[src/rtl/vga_timing_pkg.sv]
// ---------------------------------------------------------------------------
// vga_timing_pkg
// Shared constants and helpers for the VGA raster timing generator.
//   - DEF_* : default 640x480@60 timing (25.175 MHz pixel clock)
//   - line_total()  : active + porches + sync, for either axis
//   - sync_start()  : first counter value inside the sync region
//   - sync_end()    : first counter value after the sync region
//   - cnt_w()       : counter width able to hold 0..n-1
// ---------------------------------------------------------------------------
package vga_timing_pkg;

    localparam int DEF_H_ACTIVE = 640;
    localparam int DEF_H_FP     = 16;
    localparam int DEF_H_SYNC   = 96;
    localparam int DEF_H_BP     = 48;
    localparam int DEF_V_ACTIVE = 480;
    localparam int DEF_V_FP     = 10;
    localparam int DEF_V_SYNC   = 2;
    localparam int DEF_V_BP     = 33;
    localparam int DEF_COLOR_W  = 1;
    localparam int DEF_PIPE     = 1;
    localparam int MAX_PIPE     = 8;

    function automatic int line_total(input int active, input int fp,
                                      input int sync, input int bp);
        return active + fp + sync + bp;
    endfunction

    function automatic int sync_start(input int active, input int fp);
        return active + fp;
    endfunction

    function automatic int sync_end(input int active, input int fp, input int sync);
        return active + fp + sync;
    endfunction

    function automatic int cnt_w(input int n);
        return (n <= 2) ? 1 : $clog2(n);
    endfunction

endpackage

[src/rtl/vga_timing_gen_delay_line.sv]
// ---------------------------------------------------------------------------
// vga_delay_line
// Fixed-depth shift register used to delay the sync/active flags and the
// test-pattern colour so they line up with the sampled pixel data.
//   clk_i  : clock
//   rst_ni : asynchronous active-low clear; every stage loads RST_VAL
//   d_i    : data entering stage 0
//   q_o    : data leaving the last stage (DEPTH cycles after d_i)
// ---------------------------------------------------------------------------
module vga_delay_line #(
    parameter int               DEPTH   = 1,
    parameter int               WIDTH   = 1,
    parameter logic [WIDTH-1:0] RST_VAL = '0
) (
    input  logic             clk_i,
    input  logic             rst_ni,
    input  logic [WIDTH-1:0] d_i,
    output logic [WIDTH-1:0] q_o
);

    if (DEPTH < 1) begin : g_depth_check
        $error("vga_delay_line: DEPTH must be at least 1");
    end

    logic [WIDTH-1:0] stage_q [DEPTH];

    always_ff @(posedge clk_i or negedge rst_ni) begin
        if (!rst_ni) begin
            for (int i = 0; i < DEPTH; i++) begin
                stage_q[i] <= RST_VAL;
            end
        end else begin
            stage_q[0] <= d_i;
            for (int i = 1; i < DEPTH; i++) begin
                stage_q[i] <= stage_q[i-1];
            end
        end
    end

    assign q_o = stage_q[DEPTH-1];

endmodule

[src/rtl/vga_timing_gen.sv]
// ---------------------------------------------------------------------------
// vga_timing_gen
// Parametrised VGA raster timing generator. The early stage publishes the
// raster position to the pixel source; PIPE cycles later the source returns
// the colour, which is registered once. hSync, vSync and de travel through a
// PIPE+1 deep delay line so all four outputs change on the same edge.
//
// Optional feature: define VGA_TEST_PATTERN_EN to add test_en, which
// replaces rgbIn with eight vertical colour bars.
//
// Ports:
//   clk25175KHz          in   pixel clock
//   reset                in   asynchronous, active-low
//   test_en              in   (VGA_TEST_PATTERN_EN only) colour-bar select
//   x, y                 out  early raster counters
//   active               out  early: inside the visible area
//   line_start           out  early: x == 0
//   frame_start          out  early: x == 0 && y == 0
//   redIn/greenIn/blueIn in   colour for the x/y issued PIPE cycles earlier
//   redOut/greenOut/blueOut out registered colour, 0 outside the visible area
//   hSync, vSync, de     out  registered syncs and data-enable
// ---------------------------------------------------------------------------
module vga_timing_gen
    import vga_timing_pkg::*;
#(
    parameter int H_ACTIVE  = DEF_H_ACTIVE,
    parameter int H_FP      = DEF_H_FP,
    parameter int H_SYNC    = DEF_H_SYNC,
    parameter int H_BP      = DEF_H_BP,
    parameter int V_ACTIVE  = DEF_V_ACTIVE,
    parameter int V_FP      = DEF_V_FP,
    parameter int V_SYNC    = DEF_V_SYNC,
    parameter int V_BP      = DEF_V_BP,
    parameter bit HSYNC_POL = 1'b0,
    parameter bit VSYNC_POL = 1'b0,
    parameter int COLOR_W   = DEF_COLOR_W,
    parameter int PIPE      = DEF_PIPE,
    localparam int H_TOTAL  = line_total(H_ACTIVE, H_FP, H_SYNC, H_BP),
    localparam int V_TOTAL  = line_total(V_ACTIVE, V_FP, V_SYNC, V_BP),
    localparam int XW       = cnt_w(H_TOTAL),
    localparam int YW       = cnt_w(V_TOTAL)
) (
    input  logic               clk25175KHz,
    input  logic               reset,
`ifdef VGA_TEST_PATTERN_EN
    input  logic               test_en,
`endif
    output logic [XW-1:0]      x,
    output logic [YW-1:0]      y,
    output logic               active,
    output logic               line_start,
    output logic               frame_start,
    input  logic [COLOR_W-1:0] redIn,
    input  logic [COLOR_W-1:0] greenIn,
    input  logic [COLOR_W-1:0] blueIn,
    output logic [COLOR_W-1:0] redOut,
    output logic [COLOR_W-1:0] greenOut,
    output logic [COLOR_W-1:0] blueOut,
    output logic               hSync,
    output logic               vSync,
    output logic               de
);

    if (PIPE < 0 || PIPE > MAX_PIPE || H_FP == 0 || H_SYNC == 0 || H_BP == 0 ||
        V_FP == 0 || V_SYNC == 0 || V_BP == 0) begin : g_param_check
        $error("vga_timing_gen: PIPE must be 0..8 and every porch/sync must be non-zero");
    end

    localparam logic [XW-1:0] X_LAST   = XW'(H_TOTAL - 1);
    localparam logic [XW-1:0] X_ACT    = XW'(H_ACTIVE);
    localparam logic [XW-1:0] HS_START = XW'(sync_start(H_ACTIVE, H_FP));
    localparam logic [XW-1:0] HS_END   = XW'(sync_end(H_ACTIVE, H_FP, H_SYNC));
    localparam logic [YW-1:0] Y_LAST   = YW'(V_TOTAL - 1);
    localparam logic [YW-1:0] Y_ACT    = YW'(V_ACTIVE);
    localparam logic [YW-1:0] VS_START = YW'(sync_start(V_ACTIVE, V_FP));
    localparam logic [YW-1:0] VS_END   = YW'(sync_end(V_ACTIVE, V_FP, V_SYNC));

    // ---- early stage: raster counters ----
    logic [XW-1:0] x_q, x_d;
    logic [YW-1:0] y_q, y_d;

    always_comb begin
        x_d = x_q + XW'(1);
        y_d = y_q;
        if (x_q == X_LAST) begin
            x_d = '0;
            // y advances on the same edge x wraps, and wraps itself on the last line
            y_d = (y_q == Y_LAST) ? '0 : y_q + YW'(1);
        end
    end

    always_ff @(posedge clk25175KHz or negedge reset) begin
        if (!reset) begin
            x_q <= '0;
            y_q <= '0;
        end else begin
            x_q <= x_d;
            y_q <= y_d;
        end
    end

    logic active_e;
    logic hs_raw;
    logic vs_raw;

    assign active_e    = (x_q < X_ACT) && (y_q < Y_ACT);
    assign hs_raw      = (x_q >= HS_START && x_q < HS_END) ? HSYNC_POL : ~HSYNC_POL;
    assign vs_raw      = (y_q >= VS_START && y_q < VS_END) ? VSYNC_POL : ~VSYNC_POL;

    assign x           = x_q;
    assign y           = y_q;
    assign active      = active_e;
    assign line_start  = (x_q == '0);
    assign frame_start = (x_q == '0) && (y_q == '0);

    // ---- late stage: flags delayed by PIPE+1 to meet the registered colour ----
    localparam logic [2:0] SYNC_RST = {1'b0, ~VSYNC_POL, ~HSYNC_POL};

    logic [2:0] sync_q;

    vga_delay_line #(
        .DEPTH   (PIPE + 1),
        .WIDTH   (3),
        .RST_VAL (SYNC_RST)
    ) u_sync_line (
        .clk_i  (clk25175KHz),
        .rst_ni (reset),
        .d_i    ({active_e, vs_raw, hs_raw}),
        .q_o    (sync_q)
    );

    assign hSync = sync_q[0];
    assign vSync = sync_q[1];
    assign de    = sync_q[2];

`ifdef VGA_TEST_PATTERN_EN
    // Bar index k = floor(x*8/H_ACTIVE); only meaningful while x is visible,
    // and the output is blanked elsewhere anyway.
    logic [2:0] bar_e;
    logic [2:0] bar_q;
    logic       ten_q;

    assign bar_e = 3'({x_q, 3'b000} / (XW+3)'(H_ACTIVE));

    vga_delay_line #(
        .DEPTH   (PIPE + 1),
        .WIDTH   (3),
        .RST_VAL (3'b000)
    ) u_pattern_line (
        .clk_i  (clk25175KHz),
        .rst_ni (reset),
        .d_i    (bar_e),
        .q_o    (bar_q)
    );
`endif

    // rgbIn for pixel p arrives PIPE cycles after p was issued; one register
    // here brings it to the same edge as the last delay-line tap.
    logic [COLOR_W-1:0] red_q, green_q, blue_q;

    always_ff @(posedge clk25175KHz or negedge reset) begin
        if (!reset) begin
            red_q   <= '0;
            green_q <= '0;
            blue_q  <= '0;
`ifdef VGA_TEST_PATTERN_EN
            ten_q   <= 1'b0;
`endif
        end else begin
            red_q   <= redIn;
            green_q <= greenIn;
            blue_q  <= blueIn;
`ifdef VGA_TEST_PATTERN_EN
            ten_q   <= test_en;
`endif
        end
    end

    always_comb begin
        redOut   = '0;
        greenOut = '0;
        blueOut  = '0;
        if (de) begin
            redOut   = red_q;
            greenOut = green_q;
            blueOut  = blue_q;
`ifdef VGA_TEST_PATTERN_EN
            if (ten_q) begin
                redOut   = {COLOR_W{bar_q[2]}};
                greenOut = {COLOR_W{bar_q[1]}};
                blueOut  = {COLOR_W{bar_q[0]}};
            end
`endif
        end
    end

endmodule

[config.mk]
export PLATFORM = ihp-sg13g2
export DESIGN_NAME = vga_timing_gen
export DESIGN_NICKNAME = d
export VERILOG_FILES = /design/src/rtl/vga_timing_pkg.sv /design/src/rtl/vga_timing_gen_delay_line.sv /design/src/rtl/vga_timing_gen.sv
export SDC_FILE = /design/constraint.sdc
export NUM_CORES = 1
export LEC_CHECK = 0
export ABC_AREA = 0
export BUFFER_PORTS_ARGS = -buffer_cell sg13g2_buf_1
export CAP_MARGIN = 20
export CORE_MARGIN = 17
export CORE_UTILIZATION = 49
export CTS_BUF_LIST = sg13g2_buf_8
export CTS_CLUSTER_SIZE = 7
export DETAILED_ROUTE_END_ITERATION = 8
export GPL_TIMING_DRIVEN = 0
export HOLD_SLACK_MARGIN = 0.08
export PLACE_DENSITY = 0.8
export SLEW_MARGIN = 20
export SYNTH_ARGS = -nofsm -noshare
export SYNTH_HDL_FRONTEND = slang
export SYNTH_SLANG_ARGS = --single-unit
[constraint.sdc]
create_clock -name clk25175KHz -period 1.05 [get_ports clk25175KHz]
set_input_delay 0.105 -clock clk25175KHz [delete_from_list [all_inputs] [get_ports clk25175KHz]]
set_output_delay 0.105 -clock clk25175KHz [all_outputs]
set_load 0.05 [all_outputs]
==> flow_summary_export.csv, run 1 <==
group,metric,value,unit
clock_network,clk_pin_slew,0.02,ns
synthesis,yosysTopAreaCell,"sg13g2_dfrbpq_1",
power_and_ir_drop,power.static_leakage,101,nW
sta,max_slew.worst_pin.slew,0.247,ns
global_routing,antenna_violations_before_repair,0,
placed_design,routabilityCongestion,0.508,
floorplan,core,4770,um^2
floorplan,die_outline_area,10900,um^2
status,outcome,"finished, violations left",
placed_design,port_buf_inserts,33,
synthesis,ys_ff_latch,29,
worst_setup_path,setup.worst_path.class,"register to register",
sta,timing.final.max_slew_violations,0,
global_routing,metal4_usage,0.360,%
route,num_vias,1317,
worst_setup_path,crit_path_max_fanout,3,
route,drt_first_pass_iters,4,
clock_network,cts_tree,"done",
layout,post_layout_nonfiller_instances,225,
clock_network,cts_made_buffers,9,
synthesis,netlist_top_cells_count,"29 x sg13g2_dfrbpq_1, 11 x sg13g2_nand2_1, 9 x sg13g2_and2_1",
sta,hold_viol,0,
synthesis,share_of_synthesized_area_occupied_by_flip_flops_and_latches,58.5,%
synthesis,yosys.cell_count.top_type,"sg13g2_dfrbpq_1",
worst_setup_path,path_cells,"buf_8, nor3_2, buf_2, nand4_1, buf_2, buf_2, nor4_2, xor2_1",
floorplan,die-height,104,um
worst_setup_path,capturing_element_type_of_the_critical_path,"register",
global_routing,grt_pass1_vias,1338,
worst_setup_path,crit_top_cell,"sg13g2_buf_2",
global_routing,grt_start_max_net_pins,9,
synthesis,post_synth_instance_area,2430,um^2
worst_setup_path,critical-path-top-delay-family,"buffers and inverters",
route,detail-route-antenna-nets,0,
clock_network,clock_latency,0.17,ns
clock_network,clock-sinks,29,
clock_network,clock_tree.htree_level_count,3,
route,metal3_wirelength_from_detailed_routing,2460,um
floorplan,n_tap_cell,0,
global_routing,grt-busiest-layer,"Metal2",
placed_design,placement.setup.worst_slack,-0.377,ns
worst_setup_path,worstPathArrival,1.29,ns
layout,final_core_util,77.9,%
synthesis,yosys.cell_types.count,27,
sta,final_layout_worst_hold_slack,0.191,ns
floorplan,rows,18,
worst_setup_path,critical_path_buf_inv_count,4,
route,number_of_vias_per_cell,5.85,
layout,fillers,183,
synthesis,yosys_most_used_dff,"sg13g2_dfrbpq_1",
layout,insertedDiodeCount,0,
floorplan,fp.dieW,104,um
sta,fin_crit_sh,120,%
layout,finish.net_count,226,
synthesis,yosysWarningCount,1,
layout,areaGrowthSynthToFinish,52.8,%
power_and_ir_drop,power,2.50,mW
status,violations,"negative setup slack",
route,detailed_route_iter0_violations,132,
synthesis,synth_nets,132,
route,metal4_length,316,um
layout,finalInstanceArea,3710,um^2
synthesis,postSynthCellCount,127,
sta,max_freq,793,MHz
sta,relSlewSlack,90.1,%
route,wirelength_metal2,3070,um
worst_setup_path,cp_slowest_cell,"sg13g2_dfrbpq_2",
sta,setup_viol,13,
clock_network,cts-root-buf,"sg13g2_buf_8",
clock_network,ctsLongestPathBuffers,2,
route,wl,5840,um
sta,setup_repair_after_global_routing_missed_its_margin,"true",
placed_design,placed_cell_area,2860,um^2
worst_setup_path,data_required_time_of_the_worst_path,1.08,ns
global_routing,grt.total_usage,7.78,%
synthesis,ys_top_cells_by_area,"sg13g2_dfrbpq_1 58%, sg13g2_xnor2_1 4.8%, sg13g2_nand4_1 3.6%",
placed_design,dp_hpwl,3490,um
global_routing,grt_first_pass_wirelength,8960,um
synthesis,synth_top_area_share,58.5,%
sta,drv_fanout,0,
sta,totalNegativeSetupSlack,-1.35,ns
sta,min_cycle_time_layout,1.26,ns
route,dr_drc_count,0,
global_routing,global_route_metal3_usage,11.1,%
worst_setup_path,timing.critical_path.from_type,"register",
floorplan,io_pins,34,
placed_design,place.detailed.instances,169,
power_and_ir_drop,power.ir.vdd_worst,5.20,mV
sta,skew,0.00384,ns
route,per_cell_routed_wire_length,26.0,um
min_path,hold_path.class,"register to register",
worst_setup_path,critical_path.max_stage_delay,0.19,ns
sta,finalWorstSetupSlack,-0.211,ns
layout,layout-drive-gt1-share,26.2,%
floorplan,initial_utilization,51.0,%
synthesis,synthesis.area_per_instance,19.1,um^2
power_and_ir_drop,power_density,674,nW/um^2
global_routing,grtUsagemetal2,21.0,%
job,max-cap-violations,0,
global_routing,grt-ovfl-total,0,
## flip-flops by register name, indices dropped and copies added (netlist names)
name                 flops
u_sync_line.stage_q      3
blue_q                   1
y                       10
x                       10
u_sync_line.q_o          3
red_q                    1
green_q                  1
## path summary, 6_finish.rpt
path                                   startpoint            endpoint  slack, ns  depth (start not counted)
max                                          x[7]                y[7]      -0.21                          8
min                        u_sync_line.stage_q[5]  u_sync_line.q_o[2]       0.19                          0
max reg2reg                                  x[7]                y[7]      -0.21                          8
min reg2reg                u_sync_line.stage_q[5]  u_sync_line.q_o[2]       0.19                          0
max in group asynchronous                   reset              blue_q       0.35                          3
min in group asynchronous                   reset                x[4]       0.37                          2
## area by class of cell
cell class / count / area (um^2) / area share [%]
timing repair buffer: 85 / 914 / 24.6
clock buffer: 9 / 212 / 5.72
multi-input combinational: 87 / 1020 / 27.5
clock inverter: 6 / 32.7 / 0.880
inverter: 7 / 38.1 / 1.03
buffer: 2 / 47.2 / 1.27
sequential: 29 / 1450 / 39.0
## metal layers
metal / share of wire (%) / vias to the layer above
Metal2: 52 / 599
Metal1: - / 668
Metal4: 5.4 / 0
Metal3: 42 / 50
Metal5: 0 / -
## kinds of logic (layout without fill, tap and decap cells)
kind of cell | Yosys count | count (layout) | share of synthesized area, %
and+or+nand+nor | 61 | 61 | 24.6
DFF | 29 | 29 | 58.5
xor gates and xnor gates | 14 | 14 | 8.36
AOI/OAI and AO/OA | 11 | 11 | 4.71
buffers and inverters | 11 | 109 | 3.14
muxes | 1 | 1 | 0.747
## layout by cell type, fill, tap and decap left out, types with 2 or more instances in the layout
| master | instances |
|---|---|
| sg13g2_nand3_1 | 4 |
| sg13g2_and4_2 | 2 |
| sg13g2_buf_16 | 2 |
| sg13g2_nor4_2 | 6 |
| sg13g2_nand2_1 | 11 |
| sg13g2_buf_8 | 22 |
| sg13g2_nand4_1 | 8 |
| sg13g2_o21ai_1 | 2 |
| sg13g2_xnor2_1 | 8 |
| sg13g2_a21oi_1 | 6 |
| sg13g2_and2_1 | 9 |
| sg13g2_nor3_2 | 3 |
| sg13g2_buf_1 | 61 |
| sg13g2_dfrbpq_1 | 15 |
| sg13g2_and3_1 | 2 |
| sg13g2_nor3_1 | 2 |
| sg13g2_nor4_1 | 2 |
| sg13g2_nor2_2 | 2 |
| sg13g2_a221oi_1 | 2 |
| sg13g2_dlygate4sd3_1 | 3 |
| sg13g2_xor2_1 | 6 |
| sg13g2_and4_1 | 2 |
| sg13g2_inv_1 | 13 |
| sg13g2_dfrbpq_2 | 14 |
| sg13g2_nor2_1 | 4 |
| sg13g2_buf_2 | 8 |
## repair_timing
item                                   4_1_cts  5_1_grt
endpoints found under the hold margin        3        0
setup buffers                               32       14
gates resized for setup                     35       10
hold buffers                                 3        0
setup endpoints to repair                   12       16
pin swaps                                   19        9
## where the power goes
group          internal [mW]  switching [mW]
logic                 0.0141          0.0296
registers               1.48        0.000931
clock network          0.644           0.335
(Power assumes the default switching activity.)
==> inputs of run 2 (changes only) <==
--- a/config.mk
+++ b/config.mk
@@ -8,7 +8,7 @@
 export ABC_AREA = 0
 export BUFFER_PORTS_ARGS = -buffer_cell sg13g2_buf_1
 export CAP_MARGIN = 20
-export CORE_MARGIN = 17
+export CORE_MARGIN = 25
 export CORE_UTILIZATION = 49
 export CTS_BUF_LIST = sg13g2_buf_8
 export CTS_CLUSTER_SIZE = 7
@@ -19,4 +19,5 @@
 export SLEW_MARGIN = 20
 export SYNTH_ARGS = -nofsm -noshare
 export SYNTH_HDL_FRONTEND = slang
+export SYNTH_HIERARCHICAL = 1
 export SYNTH_SLANG_ARGS = --single-unit
==> run 2 against run 1 <==
Against the previous run:
- via count decreased by 7.1%
- power is 0.13% higher
- worst hold slack got worse by 0.00064 ns
- largest power group unchanged
- global-route usage is 2.6 points lower
- sequential power hardly changed
- first-iteration DRC count down 33%
- combinational power down 0.9%
- synthesized area grew 0.75%
- critical path depth is 2 lower
- utilization down 4.2 points
- cell count fell by 5.8%
- the run still ends with negative setup slack unresolved
==> flow_summary_export.csv, run 2 <==
group,metric,value,unit
status,outcome,"finished, violations left",
status,violations,"negative setup slack",
synthesis,yosysWarningCount,4,
layout,multiInputGateArea,918,um^2
route,detailed_route_iter0_violations,89,
route,dr_drc_count,0,
synthesis,post_synth_instance_area,2450,um^2
synthesis,share_of_synthesized_area_occupied_by_flip_flops_and_latches,58.0,%
sta,final_layout_worst_hold_slack,0.190,ns
worst_setup_path,crit_path_max_fanout,7,
power_and_ir_drop,power.ir.vdd_worst,2.69,mV
route,wl,5560,um
clock_network,cts_made_buffers,9,
worst_setup_path,worstPathArrival,1.07,ns
clock_network,clock-sinks,29,
synthesis,postSynthCellCount,126,
route,num_vias,1224,
worst_setup_path,data_required_time_of_the_worst_path,0.94,ns
placed_design,dp_hpwl,3610,um
layout,layout.cells.most_common,"sg13g2_buf_1",
synthesis,synth_top_area_share,58.0,%
layout,layout_common_cells,"60 x sg13g2_buf_1, 18 x sg13g2_buf_8, 17 x sg13g2_dfrbpq_1",
sta,min_cycle_time_layout,1.17,ns
min_path,hold_path.class,"register to register",
floorplan,n_tap_cell,0,
global_routing,grt-ovfl-total,0,
sta,hold_viol,0,
worst_setup_path,cp_slowest_cell,"sg13g2_and4_2",
worst_setup_path,path_cells,"buf_16, nor4_2, nand2_1, nor4_2, and4_2, buf_8",
floorplan,initial_utilization,51.3,%
synthesis,synthesis.area_per_instance,19.4,um^2
sta,max_slew.worst_pin.slew,0.247,ns
clock_network,ctsLongestPathBuffers,2,
sta,setup_repair_after_global_routing_missed_its_margin,"true",
route,metal4_length,270,um
route,detail-route-antenna-nets,0,
worst_setup_path,setup.worst_path.class,"register to primary output",
layout,areaGrowthSynthToFinish,43.4,%
worst_setup_path,crit_top_cell,"sg13g2_nor4_2",
route,per_cell_routed_wire_length,26.2,um
global_routing,antenna_violations_before_repair,0,
floorplan,die-height,121,um
placed_design,routabilityCongestion,0.526,
clock_network,clock_latency,0.17,ns
synthesis,yosys.cell_types.count,25,
sta,relSlewSlack,90.1,%
clock_network,cts_tree,"done",
global_routing,grt_first_pass_wirelength,7960,um
sta,timing.final.max_slew_violations,0,
synthesis,netlist_top_cells_count,"29 x sg13g2_dfrbpq_1, 12 x sg13g2_xnor2_1, 11 x sg13g2_and2_1",
worst_setup_path,capturing_element_type_of_the_critical_path,"primary output",
floorplan,die_outline_area,14600,um^2
layout,layout-drive-gt1-share,25.0,%
clock_network,clock_tree.htree_level_count,3,
worst_setup_path,critical_path.max_stage_delay,0.21,ns
synthesis,yosysTopAreaCell,"sg13g2_dfrbpq_1",
synthesis,yosys.cell_count.top_type,"sg13g2_dfrbpq_1",
route,number_of_vias_per_cell,5.77,
clock_network,cts-root-buf,"sg13g2_buf_8",
layout,insertedDiodeCount,0,
worst_setup_path,timing.critical_path.from_type,"register",
global_routing,grt.total_usage,5.19,%
synthesis,yosys_most_used_dff,"sg13g2_dfrbpq_1",
sta,max_freq,853,MHz
sta,drv_fanout,0,
floorplan,fp.dieW,121,um
synthesis,synth_nets,131,
layout,fillers,194,
route,drt_first_pass_iters,4,
placed_design,port_buf_inserts,33,
route,metal3_wirelength_from_detailed_routing,2200,um
floorplan,rows,18,
power_and_ir_drop,power,2.50,mW
layout,finish.net_count,212,
sta,fin_crit_sh,112,%
route,wirelength_metal2,3090,um
clock_network,clk_pin_slew,0.03,ns
floorplan,core,4770,um^2
synthesis,ys_ff_latch,29,
global_routing,grt_start_max_net_pins,9,
floorplan,io_pins,34,
worst_setup_path,critical_path_buf_inv_count,2,
worst_setup_path,critical-path-top-delay-family,"simple AND/OR/NAND/NOR gates",
sta,finalWorstSetupSlack,-0.122,ns
global_routing,grt_pass1_vias,1183,
sta,setup_viol,11,
power_and_ir_drop,power.static_leakage,111,nW
power_and_ir_drop,power_density,713,nW/um^2
sta,skew,0.00426,ns
layout,final-seq-area,1440,um^2
synthesis,ys_top_cells_by_area,"sg13g2_dfrbpq_1 58%, sg13g2_xnor2_1 7.1%, sg13g2_and2_1 4.1%",
job,max-cap-violations,0,
[run 2: cell types whose count changed after synthesis, sizes merged, moves of 2 or more]
cell   before  now
a21o        1    3
and2        9   11
and4        4    6
buf         4    9
inv         7   10
nand2      11    6
nor2        6    3
nor4        8    4
xnor2       8   12
xor2        6    2
[run 2: logic make-up after synthesis]
logic type,count (synthesis),share of synthesized area [%]
DFF,29,58.0
AOI/OAI and AO/OA,12,5.19
and+or+nand+nor,52,21.4
xor gates and xnor gates,14,8.30
buffers and inverters,19,7.04
[run 2: final cells by class]
| class | instances | share of cell area, % |
|---|---|---|
| buffer | 6 | 2.22 |
| clock buffer | 9 | 6.05 |
| clock inverter | 7 | 1.09 |
| inverter | 10 | 1.76 |
| multi-input combinational | 78 | 26.1 |
| sequential | 29 | 41.1 |
| timing repair buffer | 73 | 21.7 |
[run 2: per-layer routing]
| layer | part of all wire (%) | up-vias | track usage [%] |
|---|---|---|---|
| Metal3 | 40 | 50 | 7.11 |
| Metal4 | 4.9 | 0 | 0.131 |
| Metal5 | 0 | - | 0 |
| Metal1 | - | 625 | - |
| Metal2 | 56 | 549 | 14.4 |
[run 2: metrics by stage]
| stage | cell area [um^2] | instances | worst slack, ns | TNS (ns) | utilization, % |
|---|---|---|---|---|---|
| after floorplan | 2540 | 126 | -0.402 | -0.884 | - |
| after global placement | 2780 | 159 | -0.115 | -0.206 | 58.3 |
| after detailed placement | 2850 | 169 | -0.365 | -2.43 | 59.8 |
| after CTS | 3380 | 199 | -0.134 | -0.277 | 70.9 |
| after global routing | 3510 | 212 | -0.197 | -1.60 | 73.6 |
| final | 3510 | 212 | -0.122 | -0.794 | 73.6 |
[run 2: report_power, final]
| group | internal [mW] | total [mW] | switching (mW) |
|---|---|---|---|
| sequential | 1.48 | 1.48 | 0.000932 |
| combinational | 0.0146 | 0.0434 | 0.0287 |
| clock | 0.647 | 0.984 | 0.336 |
| total | 2.14 | 2.50 | 0.366 |
[run 2: worst register-to-register path, stage by stage, from the launching register on]
cell and delay (ns):
sg13g2_dfrbpq_2 0.21, sg13g2_nor3_2 0.15, sg13g2_buf_1 0.11, sg13g2_and4_1 0.17
sg13g2_buf_8 0.09, sg13g2_buf_16 0.07, sg13g2_nand4_1 0.12, sg13g2_xnor2_1 0.12
[run 2: timing repair]
action | in CTS | in global routing
hold endpoints to repair | 3 | 0
setup buffers | 13 | 17
pin swaps | 9 | 9
endpoints found under the setup margin | 13 | 18
gates resized for setup | 24 | 12
hold buffers | 3 | 0
[run 2: final timing paths]
path / from / to / slack, ns / cells after the start
min in group asynchronous: reset / y[7] / 0.26 / 2
worst min register to register: u_sync_line/stage_q[5] / u_sync_line/q_o[2] / 0.19 / 0
max in group asynchronous: reset / u_sync_line/q_o[1] / 0.24 / 4
worst max-delay path: x[8] / frame_start / -0.12 / 6
worst max register to register: x[7] / y[6] / -0.10 / 7
worst min-delay path: u_sync_line/stage_q[5] / u_sync_line/q_o[2] / 0.19 / 0
